File: src/rtl/dds_sweep_ctrl.sv
// Frequency-sweep sequencer for a DDS: steps the phase increment from a start
// word to a stop word, holding each word for a programmable dwell time.
module dds_sweep_ctrl #(
  parameter int PHASE_INC_WIDTH = 16,
  parameter int DWELL_WIDTH     = 16
) (
  input  logic                       clk_i,
  input  logic                       rst_i,
  input  logic                       start_i,
  input  logic                       stop_i,
  input  logic                       mode_i,
  input  logic [PHASE_INC_WIDTH-1:0] f_start_i,
  input  logic [PHASE_INC_WIDTH-1:0] f_stop_i,
  input  logic [PHASE_INC_WIDTH-1:0] f_step_i,
  input  logic [DWELL_WIDTH-1:0]     dwell_i,
  output logic [PHASE_INC_WIDTH-1:0] phase_inc_o,
  output logic                       phase_inc_ena_o,
  output logic                       update_o,
  output logic                       done_o,
  output logic                       err_o,
  output logic                       busy_o
);

  typedef enum logic {IDLE, DWELL} state_t;

  state_t                     state_q, state_d;
  logic [DWELL_WIDTH-1:0]     cnt_q, cnt_d;
  logic [DWELL_WIDTH-1:0]     dwell_q, dwell_d;
  logic [PHASE_INC_WIDTH-1:0] start_q, start_d;
  logic [PHASE_INC_WIDTH-1:0] stop_q, stop_d;
  logic [PHASE_INC_WIDTH-1:0] step_q, step_d;
  logic                       mode_q, mode_d;
  logic [PHASE_INC_WIDTH-1:0] phase_inc_d;
  logic                       ena_d, busy_d, update_d, done_d, err_d;
  logic [PHASE_INC_WIDTH:0]   next_word;

  // Extra MSB keeps the carry so an overflowing step is never taken as a small word.
  function automatic logic [PHASE_INC_WIDTH:0] step_word(
    input logic [PHASE_INC_WIDTH-1:0] cur,
    input logic [PHASE_INC_WIDTH-1:0] inc
  );
    return {1'b0, cur} + {1'b0, inc};
  endfunction

  assign next_word = step_word(phase_inc_o, step_q);

  always_comb begin
    state_d     = state_q;
    cnt_d       = cnt_q;
    dwell_d     = dwell_q;
    start_d     = start_q;
    stop_d      = stop_q;
    step_d      = step_q;
    mode_d      = mode_q;
    phase_inc_d = phase_inc_o;
    ena_d       = phase_inc_ena_o;
    busy_d      = busy_o;
    update_d    = 1'b0;
    done_d      = 1'b0;
    err_d       = 1'b0;
    unique case (state_q)
      IDLE: begin
        if (start_i && !stop_i) begin
          if (f_step_i == '0 || f_start_i > f_stop_i) begin
            err_d = 1'b1;
          end else begin
            start_d     = f_start_i;
            stop_d      = f_stop_i;
            step_d      = f_step_i;
            dwell_d     = dwell_i;
            mode_d      = mode_i;
            phase_inc_d = f_start_i;
            cnt_d       = dwell_i;
            update_d    = 1'b1;
            ena_d       = 1'b1;
            busy_d      = 1'b1;
            state_d     = DWELL;
          end
        end
      end
      DWELL: begin
        if (stop_i) begin
          ena_d   = 1'b0;
          busy_d  = 1'b0;
          state_d = IDLE;
        end else if (cnt_q != '0) begin
          cnt_d = cnt_q - DWELL_WIDTH'(1);
        end else if (!next_word[PHASE_INC_WIDTH] &&
                     next_word[PHASE_INC_WIDTH-1:0] <= stop_q) begin
          phase_inc_d = next_word[PHASE_INC_WIDTH-1:0];
          update_d    = 1'b1;
          cnt_d       = dwell_q;
        end else if (mode_q) begin
          phase_inc_d = start_q;
          update_d    = 1'b1;
          cnt_d       = dwell_q;
        end else begin
          done_d  = 1'b1;
          ena_d   = 1'b0;
          busy_d  = 1'b0;
          state_d = IDLE;
        end
      end
      default: state_d = IDLE;
    endcase
  end

  always_ff @(posedge clk_i or posedge rst_i) begin
    if (rst_i) begin
      state_q         <= IDLE;
      cnt_q           <= '0;
      dwell_q         <= '0;
      start_q         <= '0;
      stop_q          <= '0;
      step_q          <= '0;
      mode_q          <= 1'b0;
      phase_inc_o     <= '0;
      phase_inc_ena_o <= 1'b0;
      busy_o          <= 1'b0;
      update_o        <= 1'b0;
      done_o          <= 1'b0;
      err_o           <= 1'b0;
    end else begin
      state_q         <= state_d;
      cnt_q           <= cnt_d;
      dwell_q         <= dwell_d;
      start_q         <= start_d;
      stop_q          <= stop_d;
      step_q          <= step_d;
      mode_q          <= mode_d;
      phase_inc_o     <= phase_inc_d;
      phase_inc_ena_o <= ena_d;
      busy_o          <= busy_d;
      update_o        <= update_d;
      done_o          <= done_d;
      err_o           <= err_d;
    end
  end

endmodule

File: config.mk
export PLATFORM = ihp-sg13g2
export DESIGN_NAME = dds_sweep_ctrl
export DESIGN_NICKNAME = d
export VERILOG_FILES = /design/src/rtl/dds_sweep_ctrl.sv
export SDC_FILE = /design/constraint.sdc
export NUM_CORES = 1
export LEC_CHECK = 0
export ABC_AREA = 1
export BUFFER_PORTS_ARGS = -buffer_cell sg13g2_buf_1
export CORE_MARGIN = 22
export CORE_UTILIZATION = 53
export DETAILED_ROUTE_END_ITERATION = 12
export PLACE_DENSITY_LB_ADDON = 0.2
export SLEW_MARGIN = 10
export SYNTH_ARGS = -nofsm -noshare
export SYNTH_HDL_FRONTEND = slang
export SYNTH_SLANG_ARGS = --single-unit
File: constraint.sdc
create_clock -name clk_i -period 2.3 [get_ports clk_i]
set_input_delay 0.115 -clock clk_i [delete_from_list [all_inputs] [get_ports clk_i]]
set_output_delay 0.115 -clock clk_i [all_outputs]
set_load 0.01 [all_outputs]
==> results of run 1 <==
-- layer usage --
| layer | wire, um | global-route usage | vias to the layer above |
|---|---|---|---|
| Metal1 | - | - | 3454 |
| Metal2 | 12700 | 0.220 | 2805 |
| Metal3 | 10600 | 0.143 | 143 |
| Metal5 | 0 | 0 | - |
| Metal4 | 1050 | 0.00221 | 0 |
-- report_power, final --
group,internal (mW),total [mW],switching (mW)
logic,1.54,3.36,1.82
registers,3.10,3.35,0.247
clock network,1.05,1.59,0.536
-- cell families after synthesis --
group | Yosys count | share of synthesized area
XOR/XNOR | 14 | 0.0176
buffers and inverters | 140 | 0.0813
AND/OR/NAND/NOR | 490 | 0.344
AO/OA/AOI/OAI | 125 | 0.100
multiplexers | 15 | 0.0236
flip-flops | 102 | 0.433
-- cell type report --
class | count | share of cell area
Timing Repair Buffer | 288 | 0.169
Clock inverter | 10 | 0.00374
Sequential cell | 102 | 0.344
Clock buffer | 17 | 0.0515
Multi-Input combinational cell | 644 | 0.392
Inverter | 104 | 0.0397
-- flip-flops by register name (all words and copies together), names as in the netlist --
name and cells:
dwell_q 16, start_q 16, step_q 16, mode_q 1
cnt_q 16, err_o 1, done_o 1, phase_inc_o 16
stop_q 16, busy_o 1, state_q 1, update_o 1
-- Yosys cell counts (8+ instances only) --
master	n
nor2b_1	34
xor2_1	8
nand2b_1	32
buf_1	25
a21oi_1	33
nand2_2	11
o21ai_1	83
nand4_1	20
nor2_1	78
mux2_1	15
nand3_1	58
nand2_1	234
inv_1	101
dfrbpq_1	102
-- what timing repair did --
action | in CTS | in global routing
endpoints found under the hold margin | 14 | 6
cloned | 0 | 0
gates resized for setup | 16 | 20
pin swaps | 17 | 18
setup buffers | 22 | 10
setup endpoints to repair | 36 | 36
hold buffers | 14 | 6
-- stage by stage --
stage / power [mW] / worst slack (ns) / utilization
6_report: 8.30 / -0.382 / 0.687
4_1_cts: 8.14 / -0.273 / 0.675
2_1_floorplan: 5.41 / -0.114 / -
3_5_place_dp: 6.35 / -0.302 / 0.615
3_3_place_gp: 6.31 / -0.185 / 0.614
5_1_grt: 8.83 / -0.620 / 0.687
-- worst max-delay path: cells and delay by family, from the launching register on --
| family | cells | cell delay (ns) |
|---|---|---|
| simple gates | 24 | 1.68 |
| buf+inv | 6 | 0.58 |
| flops | 1 | 0.19 |
| compound gates | 1 | 0.14 |
-- worst paths after layout --
path / slack [ns] / startpoint / to / cells past startpoint
max in group asynchronous: 1.42 / rst_i / stop_q[9]$_DFFE_PP0P_ / 5
worst max-delay path: -0.38 / step_q[0]$_DFFE_PP0P_ / cnt_q[10]$_DFFE_PP0P_ / 31
worst max register to register: -0.38 / step_q[0]$_DFFE_PP0P_ / cnt_q[10]$_DFFE_PP0P_ / 31
min in group asynchronous: 0.19 / rst_i / stop_q[5]$_DFFE_PP0P_ / 2
worst min register to register: 0.29 / start_q[5]$_DFFE_PP0P_ / start_q[5]$_DFFE_PP0P_ / 2
worst min-delay path: 0.02 / dwell_i[4] / dwell_q[4]$_DFFE_PP0P_ / 3
==> summary.md, run 1 <==
| Metric | Value |
|---|---|
| # diodes | 0 |
| Detailed-route vias per instance | 5.50 |
| Post-Route Skew | roughly 0.013 ns |
| Gr usage total | 0.0891 |
| Worst-path clk slew | ~0.030 ns |
| Mapped cell area | around 0.012 sq mm |
| Max-cap viol count | 0 |
| IO Pins | 90 |
| DRC | 0 |
| Worst EP required | 2.47 ns |
| Netlist cell types | 29 |
| Area post-placement | between 0.01 and 0.015 sq mm |
| Syn Inst Count | around 890 |
| Initial antenna violation count | 0 |
| Most frequent cells in the layout | buf_1 (245), nand2_1 (217), inv_1 (110), dfrbpq_1 (100), o21ai_1 (83) |
| Unrepaired setup endpoints after global routing | true |
| Rows | 38 |
| Primary FF master, synth | dfrbpq_1 |
| Syn_nets | about 960 |
| CP max FO | 8 |
| Max-fanout violation count | 1 |
| Non-Filler Instances | about 1,200 |
| Power Dens Cells | approximately 570 mW/mm^2 |
| WP data arrival | between 2 and 3 ns |
| Outcome | finished with violations |
| Hold_ws | approximately 0.017 ns |
| Final Net Count | about 1,200 |
| CTS H-tree depth | 4 |
| Share of cells above drive strength 1 | 0.0764 |
| Clock sinks | 102 |
| Failing checks | fanout limit, setup timing |
| Min cycle time layout | about 2.7 ns |
| CP Launch Type | flip-flop |
| Worst-margin pin slew | 0.285 ns |
| Inst Count DP | roughly 1,100 |
| Synth Register Bits | 102 |
| Max Freq | around 370 MHz |
| Lkg Pwr | a little over 500 nW |
| YS warnings | 1 |
| Vias in the first global route | ~6,400 |
| PnR worst setup slack | -0.382 ns |
| Die area | 0.0367 sq mm |
| Die Wd | about 190 um |
| Core Area | roughly 0.021 sq mm |
| Final Setup Violations | 36 |
| Routed WL | 24.4 mm |
| DP HPWL | ~19 mm |
| Root buf cell | buf_8 |
| Yosys top cell by area | dfrbpq_1 |
| DRT Pass-1 Iters | 5 |
| Final period util | 1.17 |
| Most common cell after layout, fill and taps aside | buf_1 |
| Area Overhead vs Synth | 26.1% |
| Worst-Skew Late Latency | 0.30 ns |
| Multi-input logic area | 0.00570 sq mm |
| Initial core utilization | 0.545 |
| Largest net degree at the start of global routing | 17 |
| Final Cell Area | ~0.015 sq mm |
| DR WL/cell | about 21 um |
| HP Class | in2reg |
| Final Max Slew Viols | 0 |
| CTS Buf Count | 17 |
| Max VDD drop | roughly 13 mV |
| Initial DRC count | approximately 340 |
| Seq/Total Area, Yosys | 0.433 |
| Largest cells by area after synthesis | dfrbpq_1 (43%), nand2_1 (15%), o21ai_1 (6.5%) |
| RePlAce Congestion | between 0.5 and 0.6 |
| Clock buffer depth | 2 |
| Port Buffer Count | 89 |
| Slowest stage delay, CP | between 0.15 and 0.2 ns |
| Vias | between 6,000 and 7,000 |
| Well tap count | 0 |
| GR Overflow Total | 0 |
| Share of the synthesized area in the top cell type | 0.433 |
| Die Y | ~190 um |
| Post-DRT Antenna Nets | 0 |
| CP max-delay cell | dfrbpq_1 |
| Critical Setup Path Class | reg2reg |
| Final Hold Vio Count | 0 |
| First-pass GRT wire length | 38.2 mm |
| Avg Inst Size Synth | ~13 sq um |
| Critical path endpoint category | flip-flop |
| Max_slew headroom | 0.886 |
| TNS Setup | -12.52 ns |
| Register area | between 0.005 and 0.006 sq mm |
| # fillers | roughly 1,100 |
| CTS tree | built |
Note: power is estimated with default switching activity, not from simulation.
==> run 2: changes to the inputs <==
--- a/config.mk
+++ b/config.mk
@@ -10,6 +10,7 @@
 export CORE_MARGIN = 22
 export CORE_UTILIZATION = 53
 export DETAILED_ROUTE_END_ITERATION = 12
+export HOLD_SLACK_MARGIN = 0.12
 export PLACE_DENSITY_LB_ADDON = 0.2
 export SLEW_MARGIN = 10
 export SYNTH_ARGS = -nofsm -noshare
==> run 2 against run 1 <==
Total power is 0.43% higher. Design area is 5.3% higher. The run still ends with fanout limit, setup timing unresolved. Combinational power hardly changed. Critical endpoint unchanged.
==> summary.md, run 2 (same netlist as run 1, synthesis figures left out) <==
| Metric | Value |
|---|---|
| Failing checks | fanout limit, setup timing |
| Worst-path clk slew | 0.03 ns (about the same) |
| DRC | 0 (unchanged) |
| Pre-CTS worst setup slack | -0.302 ns (unchanged) |
| Detailed-route vias per instance | 5.56 (+1.2%) |
| Vias | 6,723 (+5.0%) |
| Initial core utilization | 0.545 (unchanged) |
| Inst Count DP | 1,087 (unchanged) |
| CTS Buf Count | 17 (unchanged) |
| Largest net degree at the start of global routing | 17 (unchanged) |
| WP data arrival | 2.89 ns (+0.03 ns) |
| Lkg Pwr | 481 nW (-4.5%) |
| Reg2reg setup slack | -0.41 ns (-0.03 ns) |
| GR Overflow Total | 0 (unchanged) |
| DP HPWL | 19.0 mm (unchanged) |
| Critical Setup Path Class | reg2reg |
| CP max FO | 8 (unchanged) |
| Worst EP required | 2.47 ns (about the same) |
| Clock buffer depth | 2 (unchanged) |
| Core Area | 0.0212 sq mm (unchanged) |
| Post-DRT Antenna Nets | 0 (unchanged) |
| Critical path endpoint category | flip-flop |
| Final Hold Vio Count | 0 (unchanged) |
| Most common cell after layout, fill and taps aside | buf_1 |
| FF-to-FF Start | step_q[0]$_DFFE_PP0P_ |
| CP Capture Point | cnt_q[10]$_DFFE_PP0P_ |
| Flop pwr share | 0.402 (about the same) |
| Final period util | 1.18 (+0.0136) |
| Crit path top cell by count | buf_1 |
| RR Endpoint | cnt_q[10]$_DFFE_PP0P_ |
| Slowest stage delay, CP | 0.19 ns (about the same) |
| R2R cell count | 30 (-3.2%) |
| DRT Pass-1 Iters | 4 (-1) |
| CP startpoint | step_q[0]$_DFFE_PP0P_ |
| TNS Setup | -13.64 ns (-1.12 ns) |
| Max_slew headroom | 0.902 (+0.0156) |
| WP depth | 30 (-3.2%) |
| IO Pins | 90 (unchanged) |
| Area Overhead vs Synth | 32.8% |
| CTS tree | built |
| # fillers | 978 (-8.7%) |
| Die Wd | 192 um (unchanged) |
| Worst-margin pin slew | 0.245 ns (-0.0392 ns) |
| HP Class | in2reg |
| CP bufs+invs | 11 (+5) |
| Hold Startpoint | f_start_i[14] |
| Port Buffer Count | 89 (unchanged) |
| Share of cells above drive strength 1 | 0.0786 (+0.00218) |
| CTS H-tree depth | 4 (unchanged) |
| First-pass GRT wire length | 40.4 mm (+5.8%) |
| Rows | 38 (unchanged) |
| CP max-delay cell | dfrbpq_2 |
| Clock sinks | 102 (unchanged) |
| Final Net Count | 1,270 (+3.6%) |
| Net switching power | 2.61 mW (+0.34%) |
| Outcome | finished with violations |
| Max Freq | 369 MHz (-1.1%) |
| Power Dens Cells | 544 mW/mm^2 (-4.6%) |
| Post-Route Skew | 0.0171 ns (+0.00406 ns) |
| Worst-Skew Late Latency | 0.31 ns (about the same) |
| Final Setup Violations | 36 (unchanged) |
| Top delay family on crit path | simple AND/OR/NAND/NOR gates |
| Gr usage total | 0.0943 (+0.00521) |
| PnR worst setup slack | -0.413 ns (-0.0312 ns) |
| Routed WL | 25.7 mm (+5.3%) |
| Max-fanout violation count | 1 (unchanged) |
| Max-cap viol count | 0 (unchanged) |
| # diodes | 0 (unchanged) |
| Combinational power share | 0.406 (about the same) |
| Worst Hold Depth | 3 (unchanged) |
| Clock share of power | 0.192 (about the same) |
| Initial antenna violation count | 0 (unchanged) |
| Die area | 0.0367 sq mm (unchanged) |
| Int Pwr | 5.72 mW (+0.47%) |
| Root buf cell | buf_8 |
| Well tap count | 0 (unchanged) |
| Die Y | 192 um (unchanged) |
| Sw frac | 0.314 (about the same) |
| Max VDD drop | 8.23 mV (-35%) |
| Final Max Slew Viols | 0 (unchanged) |
| Most frequent cells in the layout | buf_1 (237), nand2_1 (218), inv_1 (109), dfrbpq_1 (98), o21ai_1 (83) |
| Min cycle time layout | 2.71 ns (+0.0312 ns) |
| CP Launch Type | flip-flop |
| Unrepaired setup endpoints after global routing | true |
| Non-Filler Instances | 1,209 (+3.8%) |
| RePlAce Congestion | 0.513 (unchanged) |
| Vias in the first global route | 6,625 (+4.0%) |
| Initial DRC count | 371 (+8.8%) |
| DR WL/cell | 21.2 um (+1.5%) |
run 2: worst min-delay path: cells and delay by family:
family / cells / cell delay, ns
buffers and inverters: 1 / 0.09
AOI/OAI and AO/OA: 1 / 0.09
and+or+nand+nor: 1 / 0.09
run 2: cell type report:
type	count	area, sq um	share of cell area
inverter	104	579	0.0378
sequential	102	5000	0.327
multi-input combinational	644	5700	0.372
clock buffer	17	749	0.0489
clock inverter	10	54.4	0.00355
timing repair buffer	332	3240	0.211
run 2: how the worst min path moves through the flow:
stage	slack (ns)	end
final	0.16	start_q[14]$_DFFE_PP0P_
after detailed placement	0.28	start_q[5]$_DFFE_PP0P_
after CTS	0.13	start_q[14]$_DFFE_PP0P_
after global routing	0.20	start_q[14]$_DFFE_PP0P_
after floorplan	0.17	done_o$_DFF_PP0_
after global placement	0.28	start_q[9]$_DFFE_PP0P_
run 2: through the flow:
step                      hold WS (ns)  power, mW  utilization  cell area [sq um]
after CTS                        0.129       8.20        0.716              15200
after floorplan                  0.171       5.41            -              11600
final                            0.156       8.33        0.724              15300
after detailed placement         0.279       6.35        0.615              13000
after global placement           0.277       6.31        0.614              13000
after global routing             0.196       8.84        0.724              15300
run 2: repair_timing:
action | in CTS | in global routing
endpoints found under the hold margin | 85 | 0
endpoints found under the setup margin | 36 | 96
gates cloned | 0 | 0
gates resized for setup | 16 | 29
pin swaps | 17 | 17
setup buffers | 22 | 7
hold buffers | 67 | 0
run 2: per-layer routing:
layer,vias to the layer above,share of wire,routed length (um),global-route usage
Metal1,3543,-,-,-
Metal2,2973,0.53,13600,0.238
Metal3,207,0.42,10900,0.147
Metal4,0,0.048,1230,0.00332
Metal5,-,0,0,0
run 2: power by group through the flow:
stage,Clock (mW),Sequential (mW),Combinational (mW)
3_5_place_dp,0,3.36,2.99
5_1_grt,1.68,3.40,3.76
6_report,1.60,3.35,3.38
3_3_place_gp,0,3.35,2.95
4_1_cts,1.62,3.35,3.23
2_1_floorplan,0,3.33,2.07
==> run 3: changes to the inputs <==
--- a/config.mk
+++ b/config.mk
@@ -8,10 +8,11 @@
 export ABC_AREA = 1
 export BUFFER_PORTS_ARGS = -buffer_cell sg13g2_buf_1
 export CORE_MARGIN = 22
-export CORE_UTILIZATION = 53
+export CORE_UTILIZATION = 40
 export DETAILED_ROUTE_END_ITERATION = 12
 export HOLD_SLACK_MARGIN = 0.12
-export PLACE_DENSITY_LB_ADDON = 0.2
+export PLACE_DENSITY = 0.64
+export SETUP_SLACK_MARGIN = 0.4
 export SLEW_MARGIN = 10
 export SYNTH_ARGS = -nofsm -noshare
 export SYNTH_HDL_FRONTEND = slang
==> run 3 against run 2 <==
The flow still finishes with violations (fanout limit, setup timing). Sequential cell count unchanged. Clock skew shrank 0.011 ns. Die area increased by 25%. Critical endpoint is now phase_inc_o[12]$_DFFE_PP0P_. Cell count grew 1.4%. Maximum frequency grew 3.1%. Core utilization fell by 17 points. Worst hold slack lost 0.022 ns. Combinational power increased by 6.2%. Via count fell by 3.1%.
==> summary.md, run 3 (same netlist as run 1, synthesis figures left out) <==
| Metric | Value |
|---|---|
| Int Pwr | 5.89 mW (+3.0%) |
| Clock buffer depth | 2 (unchanged) |
| Worst-Skew Late Latency | 0.30 ns (about the same) |
| Routed WL | 26.3 mm (+2.3%) |
| Root buf cell | buf_8 |
| Combinational power share | 0.421 (+0.015) |
| Hold EP | phase_inc_o[2]$_DFFE_PP0P_ |
| RePlAce Congestion | 0.499 (-2.8%) |
| Port Buffer Count | 89 (unchanged) |
| Reg2reg setup slack | -0.33 ns (+0.08 ns) |
| Min cycle time layout | 2.63 ns (-0.0814 ns) |
| Initial core utilization | 0.409 (-0.136) |
| Max-cap viol count | 0 (unchanged) |
| Worst-path clk slew | 0.03 ns (about the same) |
| Net switching power | 2.65 mW (+1.4%) |
| Crit path top cell by count | buf_1 |
| First-pass GRT wire length | 40.8 mm (+1.1%) |
| Clock share of power | 0.187 (-0.005) |
| CTS H-tree depth | 4 (unchanged) |
| CP Launch Type | flip-flop |
| Post-Route Skew | 0.00580 ns (-0.0113 ns) |
| Final Net Count | 1,287 (+1.3%) |
| Inst Count DP | 1,084 (-0.28%) |
| DP HPWL | 20.2 mm (+6.3%) |
| Max_slew headroom | 0.875 (-0.0273) |
| Final Setup Violations | 36 (unchanged) |
| Lkg Pwr | 882 nW (+83%) |
| Die Y | 214 um (+12%) |
| Rows | 44 (+16%) |
| Initial DRC count | 285 (-23%) |
| Unrepaired setup endpoints after global routing | true |
| Worst-margin pin slew | 0.314 ns (+0.0684 ns) |
| Area Overhead vs Synth | 36.0% |
| Worst Hold Depth | 5 (+2) |
| Final cell utilization of the core | 0.557 (-0.167) |
| Final Max Slew Viols | 0 (unchanged) |
| Final period util | 1.14 (-0.0354) |
| Flop pwr share | 0.392 (-0.010) |
| Slowest stage delay, CP | 0.19 ns (about the same) |
| Max-fanout violation count | 1 (unchanged) |
| Die Wd | 214 um (+12%) |
| Vias | 6,514 (-3.1%) |
| Vias in the first global route | 6,611 (-0.21%) |
| Final Hold Vio Count | 0 (unchanged) |
| Die area | 0.0457 sq mm (+25%) |
| Detailed-route vias per instance | 5.31 (-4.5%) |
| RR Endpoint | phase_inc_o[12]$_DFFE_PP0P_ |
| Initial antenna violation count | 0 (unchanged) |
| Share of cells above drive strength 1 | 0.117 (+0.0389) |
| Sw frac | 0.310 (-0.00336) |
| Largest net degree at the start of global routing | 17 (unchanged) |
| PnR worst setup slack | -0.331 ns (+0.0814 ns) |
| DRT Pass-1 Iters | 4 (unchanged) |
| Outcome | finished with violations |
| Power Dens Cells | 544 mW/mm^2 (about the same) |
| Well tap count | 0 (unchanged) |
| Hold Startpoint | f_start_i[2] |
| Most frequent cells in the layout | buf_1 (235), nand2_1 (205), inv_1 (106), dfrbpq_1 (99), o21ai_1 (83) |
| CP max FO | 3 (-5) |
| DRC | 0 (unchanged) |
| CTS tree | built |
| Most common cell after layout, fill and taps aside | buf_1 |
| Clock sinks | 102 (unchanged) |
| Core Area | 0.0282 sq mm (+33%) |
| Worst EP required | 2.49 ns (+0.02 ns) |
| CTS Buf Count | 17 (unchanged) |
| GR Overflow Total | 0 (unchanged) |
| Failing checks | fanout limit, setup timing |
| Post-DRT Antenna Nets | 0 (unchanged) |
| # diodes | 0 (unchanged) |
| HP Class | in2reg |
| Max Freq | 380 MHz (+3.1%) |
| Non-Filler Instances | 1,226 (+1.4%) |
| CP max-delay cell | dfrbpq_2 |
| FF-to-FF Start | phase_inc_o[1]$_DFFE_PP0P_ |
| DR WL/cell | 21.4 um (+0.87%) |
| IO Pins | 90 (unchanged) |
| Max VDD drop | 36.1 mV (+340%) |
| WP data arrival | 2.82 ns (-0.07 ns) |
| R2R cell count | 29 (-3.3%) |
| Critical path endpoint category | flip-flop |
| Critical Setup Path Class | reg2reg |
| Gr usage total | 0.0780 (-0.0163) |
[run 3: cell types whose count changed in the layout (fill, tap and decap cells not counted), sizes merged]
cell,before,now
dlygate4sd2,0,1
dlygate4sd3,67,66
dlygate4sd1,0,1
buf,282,298
[run 3: worst max path at each step]
| stage | start | end | slack (ns) | cells past startpoint |
|---|---|---|---|---|
| 6_report | phase_inc_o[1]$_DFFE_PP0P_ | phase_inc_o[12]$_DFFE_PP0P_ | -0.33 | 29 |
| 3_5_place_dp | phase_inc_o[1]$_DFFE_PP0P_ | phase_inc_o[0]$_DFFE_PP0P_ | -0.30 | 26 |
| 5_1_grt | phase_inc_o[1]$_DFFE_PP0P_ | cnt_q[1]$_DFFE_PP0P_ | -0.65 | 29 |
| 4_1_cts | step_q[0]$_DFFE_PP0P_ | cnt_q[2]$_DFFE_PP0P_ | -0.21 | 26 |
| 2_1_floorplan | phase_inc_o[0]$_DFFE_PP0P_ | cnt_q[1]$_DFFE_PP0P_ | -0.11 | 27 |
| 3_3_place_gp | phase_inc_o[1]$_DFFE_PP0P_ | phase_inc_o[2]$_DFFE_PP0P_ | -0.26 | 26 |
[run 3: metrics by stage]
stage          setup TNS (ns)  area (sq um)  setup slack [ns]  hold slack, ns  total power, mW
2_1_floorplan           -2.43         11600            -0.114           0.171             5.40
3_3_place_gp            -7.26         13000            -0.262           0.277             6.34
3_5_place_dp            -9.01         13000            -0.303           0.282             6.37
4_1_cts                 -6.68         15200            -0.205           0.120             8.33
5_1_grt                -22.46         15700            -0.655           0.139             9.11
6_report               -11.01         15700            -0.331           0.134             8.54
[run 3: per-layer routing]
metal	vias to the layer above	wire length, um	track usage
Metal4	2	705	0.00118
Metal1	3591	-	-
Metal2	2809	14400	0.197
Metal5	-	24	0
Metal3	112	11200	0.122
[run 3: power groups by stage]
stage | Sequential (mW) | Combinational (mW) | Clock [mW]
after floorplan | 3.32 | 2.07 | 0
after global placement | 3.36 | 2.98 | 0
after detailed placement | 3.37 | 3.00 | 0
after CTS | 3.35 | 3.35 | 1.62
after global routing | 3.41 | 4.02 | 1.69
final | 3.35 | 3.59 | 1.60
[run 3: what timing repair did]
item | in CTS | in global routing
setup buffers | 29 | 18
endpoints found under the setup margin | 37 | 101
pin swaps | 18 | 29
endpoints found under the hold margin | 87 | 0
hold buffers | 68 | 0
gates resized for setup | 18 | 83
[run 3: cell type report]
class / count / area [sq um]
multi-input combinational: 644 / 5800
timing repair buffer: 349 / 3500
fill: 1600 / 12500
inverter: 104 / 584
sequential: 102 / 5000
clock inverter: 10 / 54.4
clock buffer: 17 / 749
[run 3: critical path: cells and delay by family, from the launching register on]
family	cells	cell delay, ns
flip-flops	1	0.19
AO/OA/AOI/OAI	2	0.26
buffers and inverters	11	0.73
AND/OR/NAND/NOR	15	1.18
XOR/XNOR	1	0.16
